### src/rtl/adder_pkg.sv
// Shared types and helpers for the bit-serial adder datapath.
package adder_pkg;

  // Controller states; encoding 2'd3 is unused and recovers to S_IDLE.
  typedef enum logic [1:0] {
    S_IDLE = 2'd0,
    S_RUN  = 2'd1,
    S_DONE = 2'd2
  } state_e;

  // Width of the bit counter for a given operand width (at least one bit).
  function automatic int cnt_width(input int width);
    if (width > 1) begin
      return $clog2(width);
    end else begin
      return 1;
    end
  endfunction

endpackage

### src/rtl/full_adder_cell.sv
// Full adder built from two half adders; the carries cannot both be high,
// so a plain OR merges them.
module full_adder_cell (
  input  logic a_i,
  input  logic b_i,
  input  logic cin_i,
  output logic sum_o,
  output logic cout_o
);

  logic prop_s;
  logic gen0_s;
  logic gen1_s;

  half_adder u_ha0 (
    .a_i     (a_i),
    .b_i     (b_i),
    .sum_o   (prop_s),
    .carry_o (gen0_s)
  );

  half_adder u_ha1 (
    .a_i     (prop_s),
    .b_i     (cin_i),
    .sum_o   (sum_o),
    .carry_o (gen1_s)
  );

  assign cout_o = gen0_s | gen1_s;

endmodule

### src/rtl/half_adder.sv
// Gate-level half adder: sum = a ^ b, carry = a & b.
module half_adder (
  input  logic a_i,
  input  logic b_i,
  output logic sum_o,
  output logic carry_o
);

  assign sum_o   = a_i ^ b_i;
  assign carry_o = a_i & b_i;

endmodule

### src/rtl/serial_adder.sv
// Bit-serial WIDTH-bit adder. Operands are accepted in IDLE, added LSB-first
// through one full-adder cell over WIDTH clocks, and the result is presented
// in DONE until the consumer takes it.
module serial_adder
  import adder_pkg::*;
#(
  parameter int WIDTH = 8,
  parameter int CNT_W = cnt_width(WIDTH)
) (
  input  logic             clk,
  input  logic             rst_n,
  input  logic             in_valid,
  output logic             in_ready,
  input  logic [WIDTH-1:0] in_a,
  input  logic [WIDTH-1:0] in_b,
  input  logic             in_cin,
  output logic             out_valid,
  input  logic             out_ready,
  output logic [WIDTH-1:0] out_sum,
  output logic             out_cout,
  output logic             busy
);

  localparam logic [CNT_W-1:0] CNT_LAST = CNT_W'(WIDTH - 1);

  state_e             state_q,    state_d;
  logic [WIDTH-1:0]   a_q,        a_d;
  logic [WIDTH-1:0]   b_q,        b_d;
  logic [WIDTH-1:0]   sum_q,      sum_d;
  logic               carry_q,    carry_d;
  logic [CNT_W-1:0]   cnt_q,      cnt_d;
  logic [WIDTH-1:0]   out_sum_q,  out_sum_d;
  logic               out_cout_q, out_cout_d;

  logic               fa_sum_s;
  logic               fa_cout_s;
  logic [WIDTH-1:0]   sum_shift_s;

  full_adder_cell u_fa (
    .a_i    (a_q[0]),
    .b_i    (b_q[0]),
    .cin_i  (carry_q),
    .sum_o  (fa_sum_s),
    .cout_o (fa_cout_s)
  );

  // Sum register shifted right with the new sum bit entering at the MSB.
  always_comb begin
    sum_shift_s            = sum_q >> 1;
    sum_shift_s[WIDTH-1]   = fa_sum_s;
  end

  // Next-state logic for the controller and the datapath registers.
  always_comb begin
    state_d    = state_q;
    a_d        = a_q;
    b_d        = b_q;
    sum_d      = sum_q;
    carry_d    = carry_q;
    cnt_d      = cnt_q;
    out_sum_d  = out_sum_q;
    out_cout_d = out_cout_q;

    case (state_q)
      S_IDLE: begin
        if (in_valid) begin
          a_d     = in_a;
          b_d     = in_b;
          carry_d = in_cin;
          cnt_d   = '0;
          state_d = S_RUN;
        end else begin
          state_d = S_IDLE;
        end
      end

      S_RUN: begin
        sum_d   = sum_shift_s;
        a_d     = a_q >> 1;
        b_d     = b_q >> 1;
        carry_d = fa_cout_s;
        cnt_d   = cnt_q + CNT_W'(1);
        if (cnt_q == CNT_LAST) begin
          // Capture the finished result so it holds after handoff.
          out_sum_d  = sum_shift_s;
          out_cout_d = fa_cout_s;
          state_d    = S_DONE;
        end else begin
          state_d = S_RUN;
        end
      end

      S_DONE: begin
        if (out_ready) begin
          state_d = S_IDLE;
        end else begin
          state_d = S_DONE;
        end
      end

      default: begin
        state_d = S_IDLE;
      end
    endcase
  end

  // State and datapath registers with asynchronous clear.
  always_ff @(posedge clk or negedge rst_n) begin
    if (!rst_n) begin
      state_q    <= S_IDLE;
      a_q        <= '0;
      b_q        <= '0;
      sum_q      <= '0;
      carry_q    <= 1'b0;
      cnt_q      <= '0;
      out_sum_q  <= '0;
      out_cout_q <= 1'b0;
    end else begin
      state_q    <= state_d;
      a_q        <= a_d;
      b_q        <= b_d;
      sum_q      <= sum_d;
      carry_q    <= carry_d;
      cnt_q      <= cnt_d;
      out_sum_q  <= out_sum_d;
      out_cout_q <= out_cout_d;
    end
  end

  assign in_ready  = (state_q == S_IDLE);
  assign out_valid = (state_q == S_DONE);
  assign busy      = (state_q == S_RUN) || (state_q == S_DONE);
  assign out_sum   = out_sum_q;
  assign out_cout  = out_cout_q;

endmodule

### config.mk
export PLATFORM = asap7
export DESIGN_NAME = serial_adder
export DESIGN_NICKNAME = d
export VERILOG_FILES = /design/src/rtl/adder_pkg.sv /design/src/rtl/full_adder_cell.sv /design/src/rtl/half_adder.sv /design/src/rtl/serial_adder.sv
export SDC_FILE = /design/constraint.sdc
export NUM_CORES = 1
export LEC_CHECK = 0
export BUFFER_PORTS_ARGS = -buffer_cell BUFx3_ASAP7_75t_R
export CAP_MARGIN = 10
export CORE_MARGIN = 1.2
export CORE_UTILIZATION = 57
export CORNER = BC
export CTS_CLUSTER_DIAMETER = 15
export DETAILED_ROUTE_END_ITERATION = 12
export GPL_TIMING_DRIVEN = 0
export PLACE_DENSITY = 0.83
export SYNTH_ARGS = -nofsm -noshare
export SYNTH_HDL_FRONTEND = slang
export SYNTH_SLANG_ARGS = --single-unit
### constraint.sdc
# times in ps, capacitances in fF
create_clock -name clk -period 180 [get_ports clk]
set_input_delay 36 -clock clk [delete_from_list [all_inputs] [get_ports clk]]
set_output_delay 36 -clock clk [all_outputs]
set_load 2 [all_outputs]
# After elaboration in Yosys (flattened, before gate mapping)
# Index checks and enable logic that the tools add are counted.
# totals
n_memories,0
ram_bits,0
rom_bits,0
latch_bits,0
ff_bits,39
# classes
n_shift,0
eq_ne,4
div,0
addsub,1
n_mux,12
multipliers,0
n_lt_le_gt_ge,0
n_bitwise,5
reduce_logical,5
# ops
operator,n
$pmux 8 s2,2
$mux 8,2
$pmux 2 s3,1
$pmux 3 s2,1
$mux 2,2
$reduce_and 2->1,2
$add 3x1->3 const B,1
$eq 3x3->1 const B,1
$mux 3,1
$and 1x1->1,2
$eq 2x1->1 const B,1
$eq 2x2->1 const B,1
$logic_not 2->1,1
$mux 1,2
$ne 2x2->1 const B,1
$pmux 1 s2,1
$reduce_bool 2->1,1
$xor 1x1->1,2
$logic_or 1x1->1,1
$or 1x1->1,1

# Longest topological paths before layout
# Gate-level depths: netlist of the first run.
# depth
depth_word,4
mapped_depth,7

# Hierarchy
# Synthesis of the first run repeated with hierarchy kept, for this count alone.
# hier_totals
cells_unflattened,196
area_unflattened_um2,28.621
# by_module_without_submodules
mod,seq_area_each_um2,n_inst,cells_each,area_each_um2
serial_adder,14.405,1,191,27.921
half_adder,0.000,2,2,0.262
full_adder_cell,0.000,1,1,0.175

# Worst setup path after synthesis of the first run
# OpenSTA, ideal clock, no wires.
# synth_path
path_kind,register to output
start,register state_q[0]
end,output port busy
slack_ps,17.0
t_required_ps,144.0
stages_incl_launch_ff,7
arrival_ps,127.0
path_cell_list,DFFASRHQNx1 BUFx6f INVx4 BUFx6f NAND2x1 BUFx4f NAND2x1
# synth_between
elab_chain_cells,2
elab_cells_between_ends,3
cone_classes,eq/ne: 2; reduce/logical: 1
# synth_lines
element,line,source
start: declaration,serial_adder.sv:26,"state_e state_q, state_d;"
start signal: assignment,serial_adder.sv:119,state_q <= state_d;
$eq 2x1->1 or $eq 2x2->1 (tied branches),serial_adder.sv:132,assign busy = (state_q == S_RUN) || (state_q == S_DONE);
$logic_or 1x1->1 *,serial_adder.sv:132,
end: declaration,serial_adder.sv:21,output logic busy
# Every way passes the cells marked *; elsewhere a longest branch is shown, timed or not.

# Worst setup path in the final report of the first run
# layout_path
start,register state_q[0]
end,output port out_valid
# layout_between
elab_chain_cells,1
# layout_lines
element,line,source
$eq 2x2->1,serial_adder.sv:131,assign out_valid = (state_q == S_DONE);
end: declaration,serial_adder.sv:17,"output logic out_valid,"
# Every way passes these cells.

==> reports/qor.yml, run 1 <==
clocking:
  clock_latency_ps: 38
  cts_tree: "done"
  hold_buffers: 0
  htree_levels: 2
  cts_sinks: 38
  clk_pin_slew_worst_paths_ps: 24
  cts_buffer_depth: 2
  cts_made_buffers: 5
  root_buffer: "BUFx2"
routing:
  post_drt_wl_per_cell_um: 1.537
  drc: 0
  antenna_left: 0
  drt-vias-per-instance: 6.099
  routed_wirelength_um: 498
  drt_iter0_drc: 22
  vias: 1976
  first_pass_iters: 3
layout:
  fin_cells: 324
  diodes: 0
  nets: 296
  drive_above_1_share_pct: 36.50
  stdcell_area_um2: 35.84
  area_growth_pct: 28.69
setup_path:
  crit_arrival_ps: 151
  cp.required_ps: 144
  critPathLaunchType: "flop"
  critPathKind: "flop to output pin"
  slowest_delay_ps: 46
  worst_path_max_delay_cell: "DFFASRHQNx1"
  end_kind: "output pin"
  r2r_cells: 7
  crit_chain: "BUFx6f -> BUFx12f -> NAND2x2 -> INVx2 -> BUFx3"
  cp_max_fo: 4
global_routing:
  grt.m3_usage_pct: 14.34
  grt_pass1_vias: 1853
  busiest_layer: "M2"
  grtUsagem4_pct: 2.778
  grt_max_degree: 39
  overflow: 0
  use_m2_pct: 15.49
  grt_usage_pct: 7.244
  grt_pass1_wl_um: 824
pwr:
  p_seq_share_pct: 35.9
  leakage_nw: 18.41
  p_comb_share_pct: 56.0
  switching_power_w: 0.0006927
  finalPower_w: 0.001846
  p_int_w: 0.001153
  p_clk_share_pct: 8.1
  pwr_density_cell_nw_per_um2: 51510
  irDropWorstVdd_mv: 10.94
  power.share.switching_pct: 37.52
floorplanning:
  initial_core_util_pct: 59.69
  boundaryPins: 33
  dieWidth_um: 9.389
  rows: 25
  dieHeight_um: 9.389
  fp.dieArea_um2: 88.15
  core_um2: 46.66
outcome:
  status: "finished, violations left"
  violations: "setup timing"
sta:
  clock_skew_ps: 3.393
  setup_viol: 3
  fmax_ghz: 5.336
  worst_pin_slew_ps: 84.19
  post-route-period-util_pct: 104.1
  fin_crit_ps: 187.4
  relSlewSlack_pct: 73.69
  hold_viol: 0
  rsz0062_at_grt: "true"
  drv_slew: 0
  fin_ws_ps: -7.421
yosys:
  synthFlopType: "DFFASRHQNx1"
  ys_ff_latch: 38
  synth_top_area_cell: "DFFASRHQNx1"
  yosysMostFrequentCell: "DFFASRHQNx1"
  yosysWarnings: 1
  ys_seq_area_share_pct: 51.73
  syn_area_um2: 27.85
  yosys-top-cells-area: "DFFASRHQNx1, AOI21x1, OA211x2, INVx1, OA21x2"
  postSynth.asyncResetShare_pct: 100.0
  synth_cell_types: 25
  syn_inst: 186
  synth_common_cells: "DFFASRHQNx1, INVx1, AOI21x1, OA211x2, OR3x1"
  synth_top_area_share_pct: 51.73
  syn_avg_cell_area_um2: 0.1497
worst_hold_path:
  hold_path_class: "input port to asynchronous set/reset pin"
placement:
  placed_area_um2: 33.72
  placed_cells: 305
  dp_slack_ps: -2.751
  dp_hpwl_um: 358.9
  gp_congestion: 0.5039
  io_buffers: 32
job:
  drv_cap: 0
==> layer usage <==
layer / routed length, um / share of wire [%]
M4: 54 / 11
M3: 249 / 50
M5: 24 / 4.8
M7: 0 / 0
M2: 171 / 34
M6: 0 / 0
==> cells in the final DEF, fill, tap and decap left out, types with 2 or more instances in the layout <==
| master | n |
|---|---|
| AND2x2 | 3 |
| AND3x1 | 9 |
| AO21x1 | 4 |
| AO32x1 | 2 |
| AOI21x1 | 21 |
| BUFx2 | 7 |
| BUFx3 | 45 |
| BUFx4f | 2 |
| BUFx6f | 8 |
| DFFASRHQNx1 | 38 |
| INVx1 | 31 |
| NAND2x1 | 10 |
| NAND2x2 | 3 |
| OA211x2 | 14 |
| OA21x2 | 12 |
| OAI21x1 | 3 |
| OR3x1 | 14 |
| TIEHIx1 | 38 |
==> registers in the layout, indices dropped and copies added, names as in the netlist <==
signal,flops
b_q,8
out_cout,1
cnt_q,3
carry_q,1
a_q,8
state_q,2
out_sum,8
sum_q,7
==> metrics by stage <==
stage / TNS [ps] / hold WS [ps] / util (%)
2_1_floorplan: 0 / 19.10 / -
5_1_grt: -33.81 / 1.980 / 76.81
3_3_place_gp: -1.404 / 38.43 / 72.28
4_1_cts: -18.07 / 6.359 / 75.88
3_5_place_dp: -2.751 / 38.97 / 72.28
6_report: -20.06 / 3.316 / 76.81
==> power by group through the flow <==
stage	Clock, W	Sequential (W)	Combinational [W]
6_report	0.000149	0.000663	0.00103
3_3_place_gp	0	0.000673	0.000941
5_1_grt	0.000158	0.000671	0.00108
4_1_cts	0.000150	0.000664	0.00102
2_1_floorplan	0	0.000662	0.000803
3_5_place_dp	0	0.000678	0.000951
==> critical path, delay by kind of cell, from the launching register on <==
family,cells,cell delay [ps]
flip-flops,1,46
buffers and inverters,4,55
AND/OR/NAND/NOR,1,10
==> timing repair <==
item,4_1_cts,5_1_grt
resized for setup,15,1
setup endpoints to repair,3,16
pin swaps,2,1
setup buffers,10,5
==> final timing paths <==
| path | endpoint | startpoint | slack (ps) |
|---|---|---|---|
| setup / recovery | out_valid | state_q[0] | -7 |
| hold / removal | b_q[4] | rst_n | 3 |
| setup reg to reg | a_q[1] | state_q[0] | 3 |
| hold reg to reg | a_q[6] | a_q[6] | 39 |
| max in group asynchronous | sum_q[4] | rst_n | 155 |
| min in group clk | b_q[7] | in_b[7] | 9 |
==> cell families after synthesis <==
group	count (synthesis)	synth area share, %
buffers and inverters	46	10.79
AO/OA/AOI/OAI	57	22.77
other	1	0.1571
AND/OR/NAND/NOR	43	13.82
adder cells (fa/ha/maj)	1	0.7330
flip-flops	38	51.73
==> layout make-up <==
type	instances	area (um2)
Multi-Input combinational cell	101	10.57
Buffer	9	1.341
Fill cell	217	10.82
Sequential cell	38	14.41
Timing Repair Buffer	47	4.257
Tie cell	38	1.662
Clock buffer	7	0.5103
Tap cell	50	1.458
Inverter	34	1.633
No activity file was read; power rests on OpenSTA's default activity.
==> run 2, diff against run 1 <==
--- a/config.mk
+++ b/config.mk
@@ -7,13 +7,15 @@
 export LEC_CHECK = 0
 export BUFFER_PORTS_ARGS = -buffer_cell BUFx3_ASAP7_75t_R
 export CAP_MARGIN = 10
+export CELL_PAD_IN_SITES_DETAIL_PLACEMENT = 1
+export CELL_PAD_IN_SITES_GLOBAL_PLACEMENT = 2
 export CORE_MARGIN = 1.2
-export CORE_UTILIZATION = 57
+export CORE_UTILIZATION = 38
 export CORNER = BC
 export CTS_CLUSTER_DIAMETER = 15
 export DETAILED_ROUTE_END_ITERATION = 12
 export GPL_TIMING_DRIVEN = 0
-export PLACE_DENSITY = 0.83
+export PLACE_DENSITY = 0.82
 export SYNTH_ARGS = -nofsm -noshare
 export SYNTH_HDL_FRONTEND = slang
 export SYNTH_SLANG_ARGS = --single-unit
==> run 2 against run 1 <==
Net effect: the run still ends with setup timing unresolved; clock power up 8%; flip-flop and latch count unchanged; worst setup slack worse by 0.60 ps; register-to-register slack worse by 3 ps; critical path depth unchanged; die area up 36%; combinational power up 8%; via count up 1.9%.
==> reports/qor.yml, run 2 (synthesis results as in run 1) <==
clocking:
  cts_sinks: 38  # unchanged
  clk_pin_slew_worst_paths_ps: 24  # about the same
  clock_latency_ps: 38  # about the same
  root_buffer: "BUFx2"
  cts_made_buffers: 5  # unchanged
  cts_tree: "done"
  hold_buffers: 0  # unchanged
  htree_levels: 2  # unchanged
  cts_buffer_depth: 2  # unchanged
setup_path:
  critPathKind: "flop to output pin"
  critPathLaunchType: "flop"
  cp.required_ps: 144  # about the same
  slowest_delay_ps: 46  # about the same
  worst_path_max_delay_cell: "DFFASRHQNx1"
  cp_top_family: "buffers and inverters"
  cp_num_buf_inv: 4  # unchanged
  cp_max_fo: 4  # unchanged
  crit_chain: "BUFx6f -> BUFx12f -> NAND2x2 -> INVx2 -> BUFx3"
  crit_arrival_ps: 152  # about the same
  end_kind: "output pin"
layout:
  area_growth_pct: 33.77
  stdcell_area_um2: 37.25  # +3.9%
  drive_above_1_share_pct: 37.63  # +1.1 points
  fin_cells: 341  # +5.2%
  nets: 302  # +2.0%
  layout_commonest_cell: "BUFx3"
  layout_common_cells: "BUFx3, DFFASRHQNx1, TIEHIx1, INVx1, AOI21x1"
  n_fill_cell: 506  # +130%
  diodes: 0  # unchanged
routing:
  drc: 0  # unchanged
  first_pass_iters: 2  # -1
  routed_wirelength_um: 590  # +18%
  drt-vias-per-instance: 5.903  # -3.2%
  post_drt_wl_per_cell_um: 1.730  # +13%
  vias: 2013  # +1.9%
  drt_iter0_drc: 27  # +23%
  antenna_left: 0  # unchanged
floorplanning:
  fp.dieArea_um2: 120.1  # +36%
  boundaryPins: 33  # unchanged
  rows: 31  # +24%
  dieWidth_um: 10.96  # +17%
  initial_core_util_pct: 39.24  # -20 points
  dieHeight_um: 10.96  # +17%
  core_um2: 70.96  # +52%
sta:
  rsz0062_at_grt: "true"
  hold_ws_ps: 3.280  # -0.03588 ps
  worst_pin_slew_ps: 92.88  # +8.692 ps
  clock_skew_ps: 3.233  # -0.1601 ps
  post-route-period-util_pct: 104.5  # +0.33 points
  fin_ws_ps: -8.023  # -0.6018 ps
  hold_viol: 0  # unchanged
  setup_viol: 3  # unchanged
  relSlewSlack_pct: 70.98  # -2.7 points
  fmax_ghz: 5.319  # -0.32%
  fin_crit_ps: 188.0  # +0.6018 ps
  drv_slew: 0  # unchanged
  tns_ps: -21.34  # -1.281 ps
global_routing:
  grt_pass1_vias: 2016  # +8.8%
  overflow: 0  # unchanged
  grt_max_degree: 39  # unchanged
  grt_pass1_wl_um: 950  # +15%
  grt_usage_pct: 6.195  # -1.0 points
pwr:
  pwr_density_cell_nw_per_um2: 52020  # +0.97%
  leakage_nw: 20.00  # +8.6%
  finalPower_w: 0.001938  # +5.0%
  irDropWorstVdd_mv: 7.724  # -29%
placement:
  placed_area_um2: 34.07  # +1.0%
  dp_hpwl_um: 395.8  # +10%
  io_buffers: 32  # unchanged
  gp_congestion: 0.5389  # +6.9%
  placed_cells: 317  # +3.9%
worst_hold_path:
  hold_path_class: "input port to asynchronous set/reset pin"
outcome:
  status: "finished, violations left"
  violations: "setup timing"
job:
  drv_cap: 0  # unchanged
[run 2: cell types whose count changed in the layout (fill, tap and decap cells not counted), moves of 2 or more]
cell and change:
BUFx6f +3, BUFx3 +3, BUFx12f +2, BUFx2 -2, BUFx4f -2
[run 2: metrics by stage]
step	setup WS, ps	utilization, %
floorplan	16.96	-
global placement	-3.812	48.02
detailed placement	-3.291	48.02
CTS	-11.44	50.89
global route	-14.31	52.50
finish	-8.023	52.50
[run 2: layer usage]
layer	global-route usage, %	wire (um)	vias up	share of wire (%)
M1	-	-	758	-
M2	14.14	240	1146	41
M3	11.58	278	84	47
M4	1.852	41	25	6.9
M5	2.843	30	0	5.1
M6	0	0	0	0
M7	0	0	-	0
[run 2: report_power, final]
group	switching, W	total (W)	internal (W)
registers	0.000115	0.000663	0.000548
logic	0.000504	0.00111	0.000609
clock network	0.0000979	0.000161	0.0000626
total	0.000718	0.00194	0.00122
[run 2: final timing paths]
path                       startpoint          to  slack [ps]  depth (start not counted)
max                        state_q[0]   out_valid          -8                          5
min                             rst_n      a_q[4]           3                          1
max reg2reg                state_q[1]      b_q[2]         0.2                          6
min reg2reg                    a_q[6]      a_q[6]          39                          1
max in group asynchronous       rst_n  out_sum[3]         151                          1
min in group clk              in_b[7]      b_q[7]           9                          2
[run 2: final cells by class]
cell class	instances	area, um2	share of cell area (%)
Multi-Input combinational cell	101	10.63	28.53
Clock buffer	6	0.5395	1.448
Timing Repair Buffer	53	5.045	13.54
Buffer	9	1.545	4.149
Sequential cell	38	14.41	38.67
Tie cell	38	1.662	4.462
Tap cell	62	1.808	4.853
Inverter	34	1.618	4.344
[run 2: worst register-to-register path, stage by stage, from the launching register on]
cell and delay [ps]:
DFFASRHQNx1 55, BUFx3 23, BUFx6f 14, OA21x2 18, BUFx6f 17, OA211x2 29, AOI21x1 11
[run 2: repair_timing]
action                                 in CTS  in global routing
setup endpoints to repair                   3                 19
gates resized for setup                    19                  9
setup buffers                              10                  9
cloned                                      0                  2
endpoints found under the hold margin       0                  0
pin swaps                                   2                  2
==> run 3, diff against run 2 <==
--- a/config.mk
+++ b/config.mk
@@ -9,13 +9,14 @@
 export CAP_MARGIN = 10
 export CELL_PAD_IN_SITES_DETAIL_PLACEMENT = 1
 export CELL_PAD_IN_SITES_GLOBAL_PLACEMENT = 2
-export CORE_MARGIN = 1.2
+export CORE_MARGIN = 1.5
 export CORE_UTILIZATION = 38
 export CORNER = BC
 export CTS_CLUSTER_DIAMETER = 15
 export DETAILED_ROUTE_END_ITERATION = 12
 export GPL_TIMING_DRIVEN = 0
 export PLACE_DENSITY = 0.82
+export RECOVER_POWER = 50
 export SYNTH_ARGS = -nofsm -noshare
 export SYNTH_HDL_FRONTEND = slang
 export SYNTH_SLANG_ARGS = --single-unit
==> constraint.sdc (replaced) <==
# times in ps, capacitances in fF
create_clock -name clk -period 180 [get_ports clk]
set_input_delay 18 -clock clk [delete_from_list [all_inputs] [get_ports clk]]
set_output_delay 18 -clock clk [all_outputs]
set_load 2 [all_outputs]
==> run 3 against run 2 <==
Net effect: the flow now finishes without violations; routed wire length is 6.1% lower; worst hold slack worse by 1.3 ps; clock power is 31% higher; count of clock-buffer cells in the layout is 2 higher; sequential share of layout area is 1.2 points higher; cell count is 1.2% lower; cell area is 2.9% lower; via count is 3.5% lower; combinational power is 9% lower; first-iteration DRC count is 96% higher; global-route usage is 0.88 points lower; critical endpoint unchanged; largest cell class unchanged.
==> reports/qor.yml, run 3 (synthesis results as in run 1) <==
clocking:
  clk_pin_slew_worst_paths_ps: 25  # about the same
  cts_buffer_depth: 2  # unchanged
  root_buffer: "BUFx2"
  cts_tree: "done"
  cts_made_buffers: 5  # unchanged
  clock_latency_ps: 39  # about the same
  cts_sinks: 38  # unchanged
  htree_levels: 2  # unchanged
routing:
  drt_iter0_drc: 53  # +96%
  drc: 0  # unchanged
  post_drt_wl_per_cell_um: 1.644  # -5.0%
  drt-vias-per-instance: 5.763  # -2.4%
  first_pass_iters: 3  # +1
  vias: 1942  # -3.5%
  antenna_left: 0  # unchanged
  routed_wirelength_um: 554  # -6.1%
layout:
  stdcell_area_um2: 36.17  # -2.9%
  multiInputGateArea_um2: 10.51  # -1.1%
  layout_common_cells: "DFFASRHQNx1, TIEHIx1, BUFx3, INVx1, AOI21x1"
  area_growth_pct: 29.89
  drive_above_1_share_pct: 36.00  # -1.6 points
  n_fill_cell: 498  # -1.6%
  nets: 296  # -2.0%
  final-seq-area_um2: 14.41  # unchanged
  diodes: 0  # unchanged
setup_path:
  r2r-start: "state_q[0]"
  crit_cells: 5  # unchanged
  critPathKind: "flop to output pin"
  worst_path_max_delay_cell: "DFFASRHQNx1"
  critPathLaunchType: "flop"
  cpMostUsedCell: "BUFx6f"
  crit_path_start: "state_q[0]"
  cp_num_buf_inv: 4  # unchanged
  r2r_end: "b_q[6]"
  crit_arrival_ps: 157  # +5 ps
  cp_top_family: "buffers and inverters"
  cp-endpoint: "out_valid"
  slowest_delay_ps: 46  # about the same
  cp_max_fo: 10  # +6
  r2r_cells: 6  # unchanged
  end_kind: "output pin"
  r2r_slack_ps: 9  # +9 ps
  cp.required_ps: 162  # +18 ps
  crit_chain: "BUFx6f -> BUFx6f -> NAND2x2 -> INVx1 -> BUFx3"
pwr:
  p_int_w: 0.001186  # -2.8%
  p_clk_share_pct: 11.3  # +3.0 points
  power.share.switching_pct: 36.85  # -0.19 points
  irDropWorstVdd_mv: 9.494  # +23%
  leakage_nw: 17.96  # -10%
  p_seq_share_pct: 35.1  # +0.9 points
  pwr_density_cell_nw_per_um2: 51910  # -0.20%
  switching_power_w: 0.0006919  # -3.6%
  p_comb_share_pct: 53.6  # -3.9 points
global_routing:
  grt_pass1_wl_um: 926  # -2.5%
  overflow: 0  # unchanged
  grt_max_degree: 30  # -23%
  grt_pass1_vias: 1975  # -2.0%
  grt_usage_pct: 5.318  # -0.88 points
placement:
  placed_area_um2: 34.07  # unchanged
  dp_hpwl_um: 400.6  # +1.2%
  gp_congestion: 0.5273  # -2.2%
  io_buffers: 32  # unchanged
floorplanning:
  fp.dieArea_um2: 133.6  # +11%
  dieHeight_um: 11.56  # +5.5%
  dieWidth_um: 11.56  # +5.5%
  rows: 31  # unchanged
  initial_core_util_pct: 39.00  # -0.25 points
  core_um2: 71.41  # +0.64%
  boundaryPins: 33  # unchanged
sta:
  post-route-period-util_pct: 97.10  # -7.4 points
  drv_slew: 0  # unchanged
  worst_pin_slew_ps: 100.9  # +8.063 ps
  fin_crit_ps: 174.8  # -13.25 ps
  relSlewSlack_pct: 68.46  # -2.5 points
  clock_skew_ps: 3.939  # +0.7062 ps
  rsz0062_at_grt: "true"
  tns_ps: 0  # +21.34 ps
  fmax_ghz: 5.722  # +7.6%
  hold_viol: 0  # unchanged
  setup_viol: 0  # -3
outcome:
  status: "completed"
worst_hold_path:
  hold_path_class: "input port to flop"
job:
  drv_cap: 0  # unchanged
[run 3: cell count changes in the layout (fill, tap and decap cells not counted), sizes merged]
cell | previous run | this run
BUF | 68 | 64
[run 3: worst reg2reg max path: stages (launching register included)]
cell and delay (ps):
DFFASRHQNx1 45, BUFx6f 17, INVx8 10, OA21x2 26, BUFx6f 21, OA211x2 29
AOI21x1 10
[run 3: layer usage]
| layer | vias to the layer above | global-route usage [%] | routed length, um | part of all wire [%] |
|---|---|---|---|---|
| M7 | - | 0 | 0 | 0 |
| M6 | 0 | 0 | 0 | 0 |
| M5 | 0 | 1.738 | 25 | 4.5 |
| M4 | 26 | 1.862 | 37 | 6.7 |
| M3 | 80 | 10.61 | 274 | 49 |
| M2 | 1088 | 11.76 | 217 | 39 |
| M1 | 748 | - | - | - |
[run 3: through the flow]
stage / util (%) / total power [W] / hold slack [ps] / std cells / setup WS [ps]
5_1_grt: 50.65 / 0.001952 / 1.294 / 337 / -1.555
6_report: 50.65 / 0.001878 / 1.960 / 337 / 5.226
4_1_cts: 50.33 / 0.001875 / 0.9851 / 336 / -2.357
3_3_place_gp: 47.71 / 0.001626 / 32.36 / 317 / 5.756
3_5_place_dp: 47.71 / 0.001638 / 31.91 / 317 / 5.740
2_1_floorplan: - / 0.001465 / 1.097 / 223 / 21.12
[run 3: worst min path at each step]
stage	from	to	slack (ps)	cells after the start
after floorplan	rst_n	a_q[0]	1	0
after global placement	rst_n	out_sum[3]	32	1
after detailed placement	rst_n	out_sum[3]	32	1
after CTS	in_b[1]	b_q[1]	1	3
after global routing	in_b[1]	b_q[1]	1	3
final	in_b[1]	b_q[1]	2	3
[run 3: area by class of cell]
type | instances | area share, %
Sequential cell | 38 | 39.82
Multi-Input combinational cell | 101 | 29.06
Buffer | 10 | 3.789
Tie cell | 38 | 4.595
Inverter | 34 | 4.474
Clock buffer | 8 | 2.338
Tap cell | 62 | 4.998
Timing Repair Buffer | 46 | 10.92
[run 3: power groups by stage]
stage	logic [W]	clock network (W)	registers, W
6_report	0.00101	0.000211	0.000660
5_1_grt	0.00106	0.000221	0.000671
3_5_place_dp	0.000962	0	0.000677
2_1_floorplan	0.000803	0	0.000662
3_3_place_gp	0.000951	0	0.000674
4_1_cts	0.000999	0.000214	0.000662
[run 3: repair_timing]
item | in CTS | in global routing
setup buffers | 5 | 1
pin swaps | 1 | 1
hold buffers | 8 | 0
setup endpoints to repair | 3 | 3
endpoints found under the hold margin | 41 | 0
gates resized for setup | 5 | 7
